**config.mk**
```make
export PLATFORM = asap7
export DESIGN_NAME = rns_crt_sequencer
export DESIGN_NICKNAME = d
export VERILOG_FILES = /design/src/rtl/rns_crt_sequencer.sv
export SDC_FILE = /design/constraint.sdc
export NUM_CORES = 1
export LEC_CHECK = 0
export BUFFER_PORTS_ARGS = -buffer_cell BUFx2_ASAP7_75t_R
export CAP_MARGIN = 20
export CELL_PAD_IN_SITES_DETAIL_PLACEMENT = 0
export CELL_PAD_IN_SITES_GLOBAL_PLACEMENT = 1
export CORE_MARGIN = 0.75
export CORE_UTILIZATION = 55
export CORNER = TC
export DETAILED_ROUTE_END_ITERATION = 10
export PLACE_DENSITY_LB_ADDON = 0.3
export SLEW_MARGIN = 30
export SYNTH_ARGS = -nofsm -noshare
export SYNTH_HDL_FRONTEND = slang
export SYNTH_SLANG_ARGS = --single-unit
```
**constraint.sdc**
```tcl
# times in ps, capacitances in fF
create_clock -name clk -period 2600 [get_ports clk]
set_input_delay 260 -clock clk [delete_from_list [all_inputs] [get_ports clk]]
set_output_delay 260 -clock clk [all_outputs]
set_load 5 [all_outputs]
```
**src/rtl/rns_crt_sequencer.sv**
```systemverilog
`default_nettype none
// ============================================================================
// Module   : rns_crt_sequencer
// Purpose  : Sequential 3-channel RNS-to-binary CRT converter with iterative
//            modular-inverse search; optional inverse cache (RNS_SEQ_INV_CACHE_EN).
// Revision : 1.0
// ============================================================================
module rns_crt_sequencer #(
  parameter int RES_W = 3
) (
  input  logic               clk,
  input  logic               rst_n,
  input  logic               in_valid,
  output logic               in_ready,
  input  logic [RES_W-1:0]   residue1,
  input  logic [RES_W-1:0]   residue2,
  input  logic [RES_W-1:0]   residue3,
  input  logic [RES_W-1:0]   moduli1,
  input  logic [RES_W-1:0]   moduli2,
  input  logic [RES_W-1:0]   moduli3,
  output logic               out_valid,
  input  logic               out_ready,
  output logic [3*RES_W-1:0] binary,
  output logic               err,
  output logic               busy
);

  localparam int C_PROD_W = 2 * RES_W;
  localparam int C_FULL_W = 3 * RES_W;

  typedef enum logic [2:0] {
    S_IDLE = 3'd0,
    S_PROD = 3'd1,
    S_INV  = 3'd2,
    S_ACC  = 3'd3,
    S_DONE = 3'd4
  } state_t;

  state_t                    r_state;
  logic [2:0][RES_W-1:0]     r_res;
  logic [2:0][RES_W-1:0]     r_mod;
  logic [2:0][RES_W-1:0]     r_inv;
  logic [2:0][C_PROD_W-1:0]  r_prod;
  logic [C_FULL_W-1:0]       r_mtot;
  logic [C_FULL_W-1:0]       r_acc;
  logic [1:0]                r_idx;
  logic [RES_W-1:0]          r_k;
  logic [RES_W-1:0]          r_t;
  logic [RES_W-1:0]          r_step;
  logic                      r_err;

  logic [2:0][C_PROD_W-1:0]  w_prod;
  logic [C_FULL_W-1:0]       w_mtot;
  logic [C_FULL_W-1:0]       w_term;
  logic [C_FULL_W-1:0]       w_acc_next;
  logic [C_FULL_W:0]         w_sum;
  logic [1:0]                w_sel;
  logic [RES_W-1:0]          w_seed_div;
  logic [RES_W-1:0]          w_seed;
  logic [RES_W-1:0]          w_acc_div;
  logic [RES_W-1:0]          w_rk;
  logic [RES_W-1:0]          w_t_next;
  logic [RES_W:0]            w_t_add;
  logic [RES_W:0]            w_k_inc;
  logic                      w_bad;

  assign w_prod[0] = C_PROD_W'(r_mod[1]) * C_PROD_W'(r_mod[2]);
  assign w_prod[1] = C_PROD_W'(r_mod[0]) * C_PROD_W'(r_mod[2]);
  assign w_prod[2] = C_PROD_W'(r_mod[0]) * C_PROD_W'(r_mod[1]);
  assign w_mtot    = C_FULL_W'(w_prod[0]) * C_FULL_W'(r_mod[0]);
  assign w_bad     = (r_mod[0] < RES_W'(2)) || (r_mod[1] < RES_W'(2)) || (r_mod[2] < RES_W'(2));

  // Seed channel: channel 1 when leaving PROD, otherwise the channel after the current one.
  assign w_sel      = (r_state == S_INV && r_idx != 2'd2) ? r_idx + 2'd1 : 2'd0;
  assign w_seed_div = (r_mod[w_sel] == '0) ? RES_W'(1) : r_mod[w_sel];
  assign w_seed     = RES_W'(w_prod[w_sel] % C_PROD_W'(w_seed_div));

  assign w_t_add  = {1'b0, r_t} + {1'b0, r_step};
  assign w_t_next = RES_W'((w_t_add >= {1'b0, r_mod[r_idx]}) ? w_t_add - {1'b0, r_mod[r_idx]} : w_t_add);
  assign w_k_inc  = {1'b0, r_k} + {{RES_W{1'b0}}, 1'b1};

  assign w_acc_div  = (r_mod[r_idx] == '0) ? RES_W'(1) : r_mod[r_idx];
  assign w_rk       = RES_W'((C_PROD_W'(r_res[r_idx]) * C_PROD_W'(r_inv[r_idx])) % C_PROD_W'(w_acc_div));
  assign w_term     = C_FULL_W'(r_prod[r_idx]) * C_FULL_W'(w_rk);
  assign w_sum      = {1'b0, r_acc} + {1'b0, w_term};
  assign w_acc_next = C_FULL_W'((w_sum >= {1'b0, r_mtot}) ? w_sum - {1'b0, r_mtot} : w_sum);

`ifdef RNS_SEQ_INV_CACHE_EN
  logic                  r_cache_valid;
  logic [2:0][RES_W-1:0] r_cache_mod;
  logic [2:0][RES_W-1:0] r_cache_inv;
  logic                  w_cache_hit;

  assign w_cache_hit = r_cache_valid && (r_cache_mod == r_mod);

  // Only the last ACC step is ever reached error-free, so it is the commit point.
  always_ff @(posedge clk or negedge rst_n) begin
    if (!rst_n) begin
      r_cache_valid <= 1'b0;
      r_cache_mod   <= '0;
      r_cache_inv   <= '0;
    end else if (r_state == S_ACC && r_idx == 2'd2) begin
      r_cache_valid <= 1'b1;
      r_cache_mod   <= r_mod;
      r_cache_inv   <= r_inv;
    end
  end
`endif

  always_ff @(posedge clk or negedge rst_n) begin
    if (!rst_n) begin
      r_state   <= S_IDLE;
      r_res     <= '0;
      r_mod     <= '0;
      r_inv     <= '0;
      r_prod    <= '0;
      r_mtot    <= '0;
      r_acc     <= '0;
      r_idx     <= '0;
      r_k       <= '0;
      r_t       <= '0;
      r_step    <= '0;
      r_err     <= 1'b0;
      in_ready  <= 1'b1;
      out_valid <= 1'b0;
      binary    <= '0;
      err       <= 1'b0;
      busy      <= 1'b0;
    end else begin
      case (r_state)
        S_IDLE: begin
          if (in_valid && in_ready) begin
            r_res    <= {residue3, residue2, residue1};
            r_mod    <= {moduli3, moduli2, moduli1};
            r_acc    <= '0;
            r_idx    <= '0;
            r_err    <= 1'b0;
            in_ready <= 1'b0;
            busy     <= 1'b1;
            r_state  <= S_PROD;
          end
        end
        S_PROD: begin
          r_prod <= w_prod;
          r_mtot <= w_mtot;
          if (w_bad) begin
            r_err   <= 1'b1;
            r_state <= S_DONE;
          end
`ifdef RNS_SEQ_INV_CACHE_EN
          else if (w_cache_hit) begin
            r_inv   <= r_cache_inv;
            r_state <= S_ACC;
          end
`endif
          else begin
            r_k     <= RES_W'(1);
            r_t     <= w_seed;
            r_step  <= w_seed;
            r_state <= S_INV;
          end
        end
        S_INV: begin
          // r_t tracks k*(Mi mod mi) mod mi, so a hit means k is the inverse.
          if (r_t == RES_W'(1)) begin
            r_inv[r_idx] <= r_k;
            r_k          <= RES_W'(1);
            r_t          <= w_seed;
            r_step       <= w_seed;
            if (r_idx == 2'd2) begin
              r_idx   <= '0;
              r_state <= S_ACC;
            end else begin
              r_idx <= r_idx + 2'd1;
            end
          end else if (w_k_inc == {1'b0, r_mod[r_idx]}) begin
            r_err   <= 1'b1;
            r_state <= S_DONE;
          end else begin
            r_k <= r_k + RES_W'(1);
            r_t <= w_t_next;
          end
        end
        S_ACC: begin
          r_acc <= w_acc_next;
          if (r_idx == 2'd2) begin
            r_state <= S_DONE;
          end else begin
            r_idx <= r_idx + 2'd1;
          end
        end
        S_DONE: begin
          if (!out_valid) begin
            out_valid <= 1'b1;
            binary    <= r_err ? '0 : r_acc;
            err       <= r_err;
          end else if (out_ready) begin
            out_valid <= 1'b0;
            in_ready  <= 1'b1;
            busy      <= 1'b0;
            r_state   <= S_IDLE;
          end
        end
        default: r_state <= S_IDLE;
      endcase
    end
  end

endmodule
`default_nettype wire

```
==> summary.md, run 1 <==
The flow ran to the end, and the final reports show no timing, DRC or antenna violations. Cells fill 59.14% of the core in the end. Number of buffers inserted by hold repair at cts: 0.

Clock latency on the worst-skew pair, taken at its later pin, is 69 ps. For the worst setup path, the data required time is 2648 ps. The logs give 0 for the final setup violation count and 530.0 MHz for the maximum frequency from static timing analysis. The tree is rooted in a BUFx4. The smallest setup slack after layout came out at 713.2 ps. Sorting the synthesized cells by area gives the leading types as DFFASRHQNx1 (27%), FAx1 (5.8%), AO21x1 (5.6%), NAND2x1 (5.4%), AND2x2 (4.8%).

Summed over all nets, the half-perimeter wirelength after detailed placement is 1.981 mm. For the number of primary I/O pins, the log shows 35. STA classifies the critical path endpoint as a register.

Gates resized during post-CTS repair numbered 0. The portion of the clock cycle consumed by the worst path in the final layout works out to 72.57%. Type of the worst setup path: register to register. The initial utilization of the core area, before any placement, comes to 55.57%. TritonCTS built the clock tree. The number of warnings issued by yosys came out at 1. Global routing used 11.31% of the available tracks.

The height of the die is 16.73 um, and the number of cells on the critical path is 44. The first global-routing pass estimated 4.149 mm of wire. Measured along the x axis, the die boundary spans 16.73 um.

0 antenna diodes ended up in the layout. The hold violation count in the final report was 0; the number of sinks handled by clock tree synthesis was 91. The path class of the lowest-slack min-delay path was register to register. Summed over all nets, wire length on M3 after detailed routing comes to 1.308 mm. The total overflow left after global routing is 0.

The via count of the first global-routing pass is 8,115. During placement, the flow inserted port buffers numbering 34. The M4 layer wire length in the routed design was 209 um. For this design, the slowest cell found on the critical path is FAx1. The number of slew-limit violations in the final report is 0. The number of vias per cell after detailed routing works out to 7.533.

Prior to clock tree synthesis, the placed netlist has a worst setup slack of 709.0 ps. After clock tree synthesis, the setup repair step added 0 buffers. After detailed routing, the wire length on M2 is 1.042 mm. Along the worst path, the maximum fanout reaches 13. STA classifies the critical path startpoint as a register.

The layout has 1,311 filler cells. Setup repair after global routing left no endpoint under its margin. Dividing the detail-routed wire length by the instance count gives 2.115 um. The post-route netlist has 31.03% of its cells at a drive strength greater than 1. Subtracting the final worst setup slack from the clock period gives 1887 ps.

Of the post-synthesis cell area, the dominant cell type holds 27.06%. The routed design has 2.589 mm of wire. CTS H-tree depth: 3. The logs give 2 for the number of buffers on the longest clock path and 9 for the number of CTS-inserted buffers. The die covers 279.7 um2. The relative max-transition margin was 40.21%; the unique cell type count in the Yosys netlist was 49.

The tools report the number of maximum-capacitance violations as 0. After synthesis the cells add up to 127.5 um2. The tools report the total number of placement rows as 56.

The layout overhead on the synthesized area is 6.427%. The run gives 0 as the number of design rule violations left after detail routing. The sequential element share of the synthesized area came out at 27.06%. The largest net degree at the start of global routing is 48. For the worst flop-to-flop path, the logic depth is 44. Leaving out fill and tap cells, the most frequent cells in the layout are INVx1 (119), DFFASRHQNx1 (91), TIEHIx1 (91). Adding up every negative setup slack in the final design gives 0 ps. The sequential cells in the finished layout cover a total of 34.50 um2. Of all flip-flops after synthesis, the portion carrying an async set or reset was 100.0%.

Maximum single-stage delay on the critical path: 131 ps. The total buffers and inverters traversed by the critical path works out to 5. The most frequent cell on the critical path is FAx1. The area used by multi-input combinational logic is 83.44 um2, and the final weighted congestion in routability-driven placement is 0.5941. The synthesized design contains 91 register bits.

The run gives 229.4 um2 as the placeable core region. The tools report the worst endpoint data arrival time as 1935 ps. The number of vias after detailed routing was 9,220.

The count of nets left with antenna violations once routing finished came out at 0. Clock skew: 5.968 ps. In the final design database the tool counted 1,165 nets. Most common cell after layout, fill and taps aside: INVx1. The synthesized design spends more area on one cell type than any other, namely DFFASRHQNx1.

The most used flip-flop cell after synthesis is DFFASRHQNx1. For the post-synthesis instance total, the log shows 1,016. The pre-antenna-repair detailed-routing pass consisted of 3 iterations. The average instance in the mapped netlist occupies 0.1255 um2. The transition time of the tightest slew-check pin works out to 191.3 ps. The clock transition at the register clock pins on the worst setup and hold paths after CTS is 31 ps, and the number of violations reported at the end of detailed-routing iteration 0 is 267. The cell class contributing the biggest share of worst-path delay was adder cells.

The worst hold path cell count works out to 1.
flip-flops by register name (all words and copies together), names as in the netlist, 2 cells and up:
| name | count |
|---|---|
| r_prod | 18 |
| binary | 9 |
| r_acc | 9 |
| r_inv | 9 |
| r_mod | 9 |
| r_mtot | 9 |
| r_res | 9 |
| r_k | 3 |
| r_state | 3 |
| r_step | 3 |
| r_t | 3 |
| r_idx | 2 |
kinds of logic (layout without fill, tap and decap cells):
logic type,count (synthesis),after routing,synth area share (%)
other cells,1,91,0.03431
compound gates,291,291,26.19
xor+xnor,54,54,6.827
buf+inv,172,178,7.467
flops,91,91,27.06
fa+ha+maj,54,54,7.616
simple gates,353,353,24.81
layer usage:
metal | global-route usage (%) | part of all wire [%]
M5 | 1.876 | 1.1
M2 | 28.54 | 40
M3 | 23.18 | 51
M6 | 0 | 0
M4 | 1.415 | 8.1
M7 | 0 | 0
worst reg2reg max path, delay by kind of cell (launching register included):
family / cells / stage delay (ps)
compound gates: 14 / 467
flops: 1 / 100
fa+ha+maj: 12 / 750
simple gates: 8 / 223
buf+inv: 5 / 153
xor+xnor: 5 / 175
cell usage after synthesis (2+ instances only):
master and number:
OA21x2 52, AND2x2 70, AO32x1 7, NAND2x1 78, OAI22x1 8, XOR2x2 13
INVx1 119, BUFx2 45, MAJx2 18, OR3x1 49, XNOR2x2 38, OR5x1 2
AOI221x1 2, AND3x1 42, DFFASRHQNx1 91, NOR3x1 2, OA31x2 5, AOI22x1 3
AND4x1 8, AOI21x1 29, XNOR2x1 3, AOI211x1 3, OR4x1 10, NAND3x1 2
OAI21x1 28, FAx1 36, BUFx6f 3, AO22x1 4, OA211x2 46, AO211x2 8
AO22x2 2, AO221x1 7, NOR2x1 61, AO21x1 82, OR2x2 26
through the flow:
stage | area [um2] | std cells | hold WS [ps]
after floorplan | 131.4 | 1106 | 54.76
after global placement | 133.5 | 1206 | 56.50
after detailed placement | 133.5 | 1206 | 56.92
after CTS | 135.5 | 1222 | 55.44
after global routing | 135.7 | 1224 | 57.26
final | 135.7 | 1224 | 54.70
cell type report:
class,count,area share (%)
inverter,122,4.018
timing repair buffer,40,2.224
sequential,91,25.42
tie,91,2.933
clock inverter,5,0.5480
multi-input combinational,752,61.49
tap,112,2.407
clock buffer,11,0.9563
worst paths after layout:
check / start / end / slack (ps)
worst min register to register: binary[2] / binary[2] / 55
worst max register to register: r_idx[1] / r_acc[0] / 713
min in group asynchronous: rst_n / err / 212
max in group asynchronous: rst_n / in_ready / 2223
worst max-delay path: r_idx[1] / r_acc[0] / 713
worst min-delay path: binary[2] / binary[2] / 55
Power of run 1 is left out: the tool's default activity adds up to more than one toggle a clock period on the data nets, which glitch-free logic cannot reach.
==> run 2, diff against run 1 <==
Settings changed: CORE_UTILIZATION 55 to 46.
Clock period 2600 ps to 1560 ps, I/O delays scaled along.
==> run 2 against run 1 <==
Die area rose by 18%; register-to-register slack worse by 670 ps; count of clock-buffer cells in the layout increased by 2; maximum frequency is 24% higher; global-route usage down 1.2 points; design area rose by 5.7%; via count up 3.2%; flip-flop and latch count is the same; non-clock buffer count increased by 78; sequential share of layout area decreased by 1.4 points; critical path depth rose by 10; first-iteration DRC count down 12%; highest routed layer unchanged.
==> summary.md, run 2 (synthesis gave the netlist of run 1 again) <==
The largest net degree at the start of global routing is 50 (+4.2%). The starting utilization of the core area is 46.55% (-9.0 points). Detail-routed net length per standard cell: 2.056 um (-2.8%). Type of the worst setup path: register to register. The portion of the clock cycle consumed by the worst path in the final layout was 97.53% (+25 points). The run finished with clean final reports.

The nature of the critical path startpoint was a register. The die footprint is 329.4 um2 (+18%), and the total buffers and inverters traversed by the critical path is 12 (+7). The tools report the clock skew as 6.009 ps (+0.04107 ps).

STA classifies the critical path endpoint as a register. The transition time of the tightest slew-check pin was 156.0 ps (-35.38 ps). Remaining antenna violation count after routing: 0 (unchanged).

The M4 layer wire length in the routed design is 196 um (-6.2%), and the CTS H-tree depth is 3 (unchanged). TritonCTS built the clock tree. The number of buffers added on ports works out to 34 (unchanged).

The tools report the number of primary I/O pins as 35 (unchanged). The tools report the number of antenna diodes as 0 (unchanged). The number of sinks handled by clock tree synthesis was 91 (unchanged); the reg-to-reg setup timing slack was 38 ps (-675 ps). The number of maximum-capacitance violations is 0 (unchanged), and the later-pin clock latency in the skew report is 68 ps (about the same). For the number of slew-limit violations in the final report, the log shows 0 (unchanged).

The shortest period the worst path allows was 1522 ps (-365.3 ps); the total length of routed wires was 2.698 mm (+4.2%). The routed length on M3 was 1.343 mm (+2.7%). The logs give 1570 ps (-364 ps) for the worst endpoint data arrival time and 0 (unchanged) for the number of buffers inserted by hold repair at cts. The maximum fanout encountered on the critical timing path is 5 (-8).

The number of vias after detailed routing was 9,519 (+3.2%). The required time at the endpoint of the critical path is 1609 ps (-1039 ps), and the height of the die is 18.15 um (+8.5%). The logs give 0 (unchanged) for the total overflow reported by the global router and 3 (unchanged) for the iteration count of the initial detailed-routing pass. The final weighted congestion in routability-driven placement was 0.5659 (-4.7%).

The most frequent cell on the critical path was FAx1. r_prod holds more flip-flops than any other register. The total global routing track utilization is 10.08% (-1.2 points), and the via count of the first global-routing pass is 8,463 (+4.3%). For the hold violation count in the final report, the log shows 0 (unchanged). Total number of placement rows: 61 (+8.9%). The number of flip-flops in the largest register works out to 18 (unchanged).

The cell sitting at the root of the clock tree is a BUFx4. The final total negative setup slack is 0 ps (unchanged), and the final core utilization is 52.36% (-6.8 points). The clock transition at the register clock pins on the worst setup and hold paths after CTS was 29 ps (-2 ps). The maximum single-stage delay on the critical path is 69 ps (-62 ps), and the layout overhead on the synthesized area is 12.50%.

The number of CTS-inserted buffers was 9 (unchanged). The slowest stage of the critical path is the DFFASRHQNx1 cell. The path class of the lowest-slack min-delay path was register to register. The most common cell after layout, fill and taps aside was INVx1. The placeable core region is 273.9 um2 (+19%), and the die outline width is 18.15 um (+8.5%). The kind of cell with the highest combined delay along the critical path is compound AO/OA/AOI/OAI gates. The maximum frequency from static timing analysis came out at 657.2 MHz (+24%). The number of nets in the layout came out at 1,243 (+6.7%).

The library cells used most frequently in the layout, excluding fill and tap cells, are INVx1 (117), DFFASRHQNx1 (91), TIEHIx1 (91). The number of vias per cell after detailed routing is 7.255 (-3.7%). The detailed placement HPWL was 2.110 mm (+6.5%); the relative max-transition margin was 51.26% (+11 points). Wire length the detailed router placed on M2: 1.132 mm (+8.6%). The number of buffers on the longest clock path was 2 (unchanged). The number of design rule violations left after detail routing came out at 0 (unchanged). Setup repair after global routing could not meet its margin everywhere. Share of post-route cells with drive strength above 1: 36.22% (+5.2 points). The global-route wire length before repair is 4.280 mm (+3.2%), and the final setup violation count is 0 (unchanged). The number of violations reported at the end of detailed-routing iteration 0 is 236 (-12%).
[run 2: through the flow]
stage | instance area [um2] | setup WS (ps) | hold slack (ps) | instances
after global routing | 143.4 | -20.20 | 57.33 | 1312
after floorplan | 131.6 | -95.73 | 54.76 | 1106
after detailed placement | 138.4 | -67.67 | 57.12 | 1266
final | 143.4 | 38.48 | 54.75 | 1312
after global placement | 138.4 | -42.67 | 56.79 | 1266
after CTS | 141.7 | 3.736 | 55.84 | 1298
[run 2: path summary, 6_finish.rpt]
check,from,to,depth (start not counted)
hold / removal,binary[7],binary[7],1
min in group asynchronous,rst_n,r_inv[7],1
setup / recovery,r_idx[1],r_acc[0],54
hold reg to reg,binary[7],binary[7],1
max in group asynchronous,rst_n,binary[0],2
setup reg to reg,r_idx[1],r_acc[0],54
[run 2: what timing repair did]
action | 4_1_cts | 5_1_grt
pin swaps | 14 | 29
setup endpoints to repair | 9 | 9
gates cloned | 0 | 0
setup buffers | 16 | 14
hold endpoints to repair | 0 | 0
resized for setup | 2 | 14
[run 2: per-layer routing]
layer,share of wire (%),vias up,track usage (%)
M7,0,-,0
M6,0,0,0
M5,0.96,0,1.280
M4,7.3,29,1.770
M3,50,478,20.68
M2,42,5395,25.41
M1,-,3617,-
[run 2: worst reg2reg max path: cells and delay by family, from the launching register on]
family / cells / stage delay, ps
AO/OA/AOI/OAI: 15 / 410
buffers and inverters: 12 / 235
AND/OR/NAND/NOR: 11 / 238
XOR/XNOR: 5 / 147
flip-flops: 1 / 69
adder cells (fa/ha/maj): 11 / 405
[run 2: cell type report]
| cell class | instances | area, um2 |
|---|---|---|
| Fill cell | 1528 | 130.5 |
| Multi-Input combinational cell | 752 | 83.88 |
| Sequential cell | 91 | 34.50 |
| Timing Repair Buffer | 118 | 10.31 |
| Inverter | 122 | 5.526 |
| Tie cell | 91 | 3.980 |
| Tap cell | 122 | 3.558 |
| Clock buffer | 13 | 1.443 |
| Clock inverter | 3 | 0.2479 |
Power of run 2 is left out for the same reason.
==> run 3, diff against run 2 <==
Settings changed: CORE_MARGIN 0.75 to default, CTS_CLUSTER_DIAMETER from default to 50.
==> run 3 against run 2 <==
Cell count down 0.38%; via count down 0.46%; die area is 5.6% higher; worst setup slack got worse by 5.3 ps; maximum frequency is 0.35% lower; worst hold slack is essentially flat; non-clock buffer count is 6 lower; design area decreased by 0.34%; first-iteration DRC count is 13% higher.
==> summary.md, run 3 (synthesis gave the netlist of run 1 again) <==
The number of violations reported at the end of detailed-routing iteration 0 was 267 (+13%). The layout overhead on the synthesized area was 12.12%. The logs give 3 (unchanged) for the CTS H-tree depth and 9 (unchanged) for the number of CTS-inserted buffers. The remaining antenna violation count after routing was 0 (unchanged). Startpoint of the lowest-slack hold path: binary[7].

The hold violation count in the final report is 0 (unchanged). The clock transition at the register clock pins on the worst setup and hold paths after CTS was 29 ps (about the same); the starting utilization of the core area was 46.70% (+0.15 points). For the total overflow reported by the global router, the log shows 0 (unchanged). Counting stages on the worst path, the most repeated cell is FAx1.

The path class of the lowest-slack min-delay path was register to register. Leaving out fill and tap cells, the most frequent cells in the layout are INVx1 (117), DFFASRHQNx1 (91), TIEHIx1 (91). The M4 layer wire length in the routed design is 181 um (-7.7%), and the number of vias after detailed routing is 9,475 (-0.46%). The run gives 2 (unchanged) as the number of buffers on the longest clock path.

The tools report the via count of the first global-routing pass as 8,506 (+0.51%). More flip-flops sit in one register than any other, and that register is r_prod. The type of the worst setup path is register to register. The logs give 0 (unchanged) for the number of maximum-capacitance violations and 5.818 ps (-0.1908 ps) for the clock skew.

The die footprint is 347.7 um2 (+5.6%), and the placeable core region is 273.0 um2 (-0.32%). Shortest period the worst path allows: 1527 ps (+5.342 ps). Among cell families on the critical path, the largest total delay comes from adder cells. The worst register-to-register path ends at r_acc[0]. The wire length the detailed router placed on M2 was 1.140 mm (+0.71%); the number of antenna diodes was 0 (unchanged). The height of the die is 18.65 um (+2.8%), and the final non-filler cell area is 143.0 um2 (-0.34%). The origin of the worst setup path is r_idx[0]. TritonCTS built the clock tree. The relative max-transition margin is 46.12% (-5.1 points).

The later-pin clock latency in the skew report was 69 ps (about the same); the largest net degree at the start of global routing was 49 (-2.0%). The slowest stage of the critical path belongs to the cell DFFASRHQNx1. The logs give 4 (+1) for the iteration count of the initial detailed-routing pass and 138.1 um2 (-0.23%) for the area of placed instances. The worst endpoint data arrival time is 1576 ps (+5 ps). The maximum fanout encountered on the critical timing path is 5 (unchanged). Final weighted congestion in routability-driven placement: 0.5634 (-0.44%).

The nature of the critical path startpoint is a register. Final core utilization: 52.36% (about the same). The number of nets in the layout was 1,238 (-0.40%). STA classifies the critical path endpoint as a register. The maximum single-stage delay on the critical path is 73 ps (+5 ps). The die outline width is 18.65 um (+2.8%), and the total global routing track utilization is 9.509% (-0.57 points). The detailed placement HPWL came out at 2.091 mm (-0.86%). The flow ran to the end, and the final reports show no timing, DRC or antenna violations. For the number of primary I/O pins, the log shows 35 (unchanged).

The worst register-to-register path begins at r_idx[0]. The transition time of the tightest slew-check pin is 172.4 ps (+16.44 ps), and the worst hold path cell count is 1 (unchanged). The tools report the required time at the endpoint of the critical path as 1609 ps (about the same). Leaving out fill and tap cells, the most frequent cell in the layout is INVx1. The number of vias per cell after detailed routing is 7.249 (about the same), and the number of slew-limit violations in the final report is 0 (unchanged). The portion of the clock cycle consumed by the worst path in the final layout came out at 97.88% (+0.34 points). The number of buffers added on ports is 34 (unchanged), and the reg-to-reg setup timing slack is 33 ps (-5 ps). The depth of the worst register-to-register path is 52 (-3.7%), and the number of design rule violations left after detail routing is 0 (unchanged).

The root buffer cell chosen for the clock tree is BUFx4. Total buffers and inverters traversed by the critical path: 11 (-1). The routed length on M3 is 1.357 mm (+1.0%).

Setup repair after global routing could not meet its margin everywhere. The worst hold path terminates at binary[7]. The detail-routed net length per standard cell came out at 2.077 um (+1.0%). The tools report the maximum frequency from static timing analysis as 654.9 MHz (-0.35%). The run gives 0 (unchanged) as the number of buffers inserted by hold repair at cts. The run gives 2.715 mm (+0.63%) as the total length of routed wires. The final setup violation count was 0 (unchanged). For the number of sinks handled by clock tree synthesis, the log shows 91 (unchanged).

The number of flip-flops in the largest register is 18 (unchanged), and the total number of placement rows is 61 (unchanged). The share of post-route cells with drive strength above 1 was 35.78% (-0.44 points); the global-route wire length before repair was 4.265 mm (-0.35%).
run 3: cell count changes in the layout (fill, tap and decap cells not counted), moves of 2 or more:
cell	previous run	this run
INVx3	3	1
BUFx6f	7	4
BUFx2	35	33
NAND2x2	5	3
INVx4	0	4
AND2x4	3	5
AND2x2	67	65
NAND2x1	74	76
BUFx4f	2	0
run 3: how the worst max path moves through the flow:
stage                     slack (ps)  cells after the start       end
after floorplan                  -96                     50  r_acc[0]
after global placement           -28                     51  r_acc[0]
after detailed placement         -50                     51  r_acc[0]
after CTS                        0.8                     53  r_acc[0]
after global routing             -33                     52  r_acc[0]
final                             33                     52  r_acc[0]
run 3: timing repair:
action	4_1_cts	5_1_grt
gates resized for setup	4	7
pin swaps	21	34
setup buffers	17	12
hold endpoints to repair	0	0
cloned	0	1
endpoints found under the setup margin	9	9
run 3: metal layers:
metal  track usage, %  vias up  part of all wire [%]
M7                  0        -                     0
M2              24.09     5420                    42
M3              19.27      416                    50
M4              1.495       32                   6.7
M5              1.532        0                   1.3
M6                  0        0                     0
M1                  -     3607                     -
run 3: final cells by class:
cell class / instances / area (um2)
fillers: 1511 / 130.1
multi-input cells: 752 / 83.88
flip-flops and latches: 91 / 34.50
repair buffers: 112 / 9.550
inverters: 122 / 5.526
tie cells: 91 / 3.980
well taps: 122 / 3.558
clock buffers: 10 / 1.094
clock inverters: 6 / 0.7873
repair inverters: 1 / 0.08748
run 3: per-stage QoR:
stage               TNS (ps)  worst slack [ps]  cells  hold slack (ps)
floorplan             -615.4            -95.73   1106            54.76
global placement      -118.9            -27.81   1261            56.70
detailed placement    -279.8            -49.53   1261            56.92
CTS                        0            0.8201   1294            55.49
global route          -149.3            -33.35   1307            56.33
finish                     0             33.13   1307            54.72
Power of run 3 is left out for the same reason.
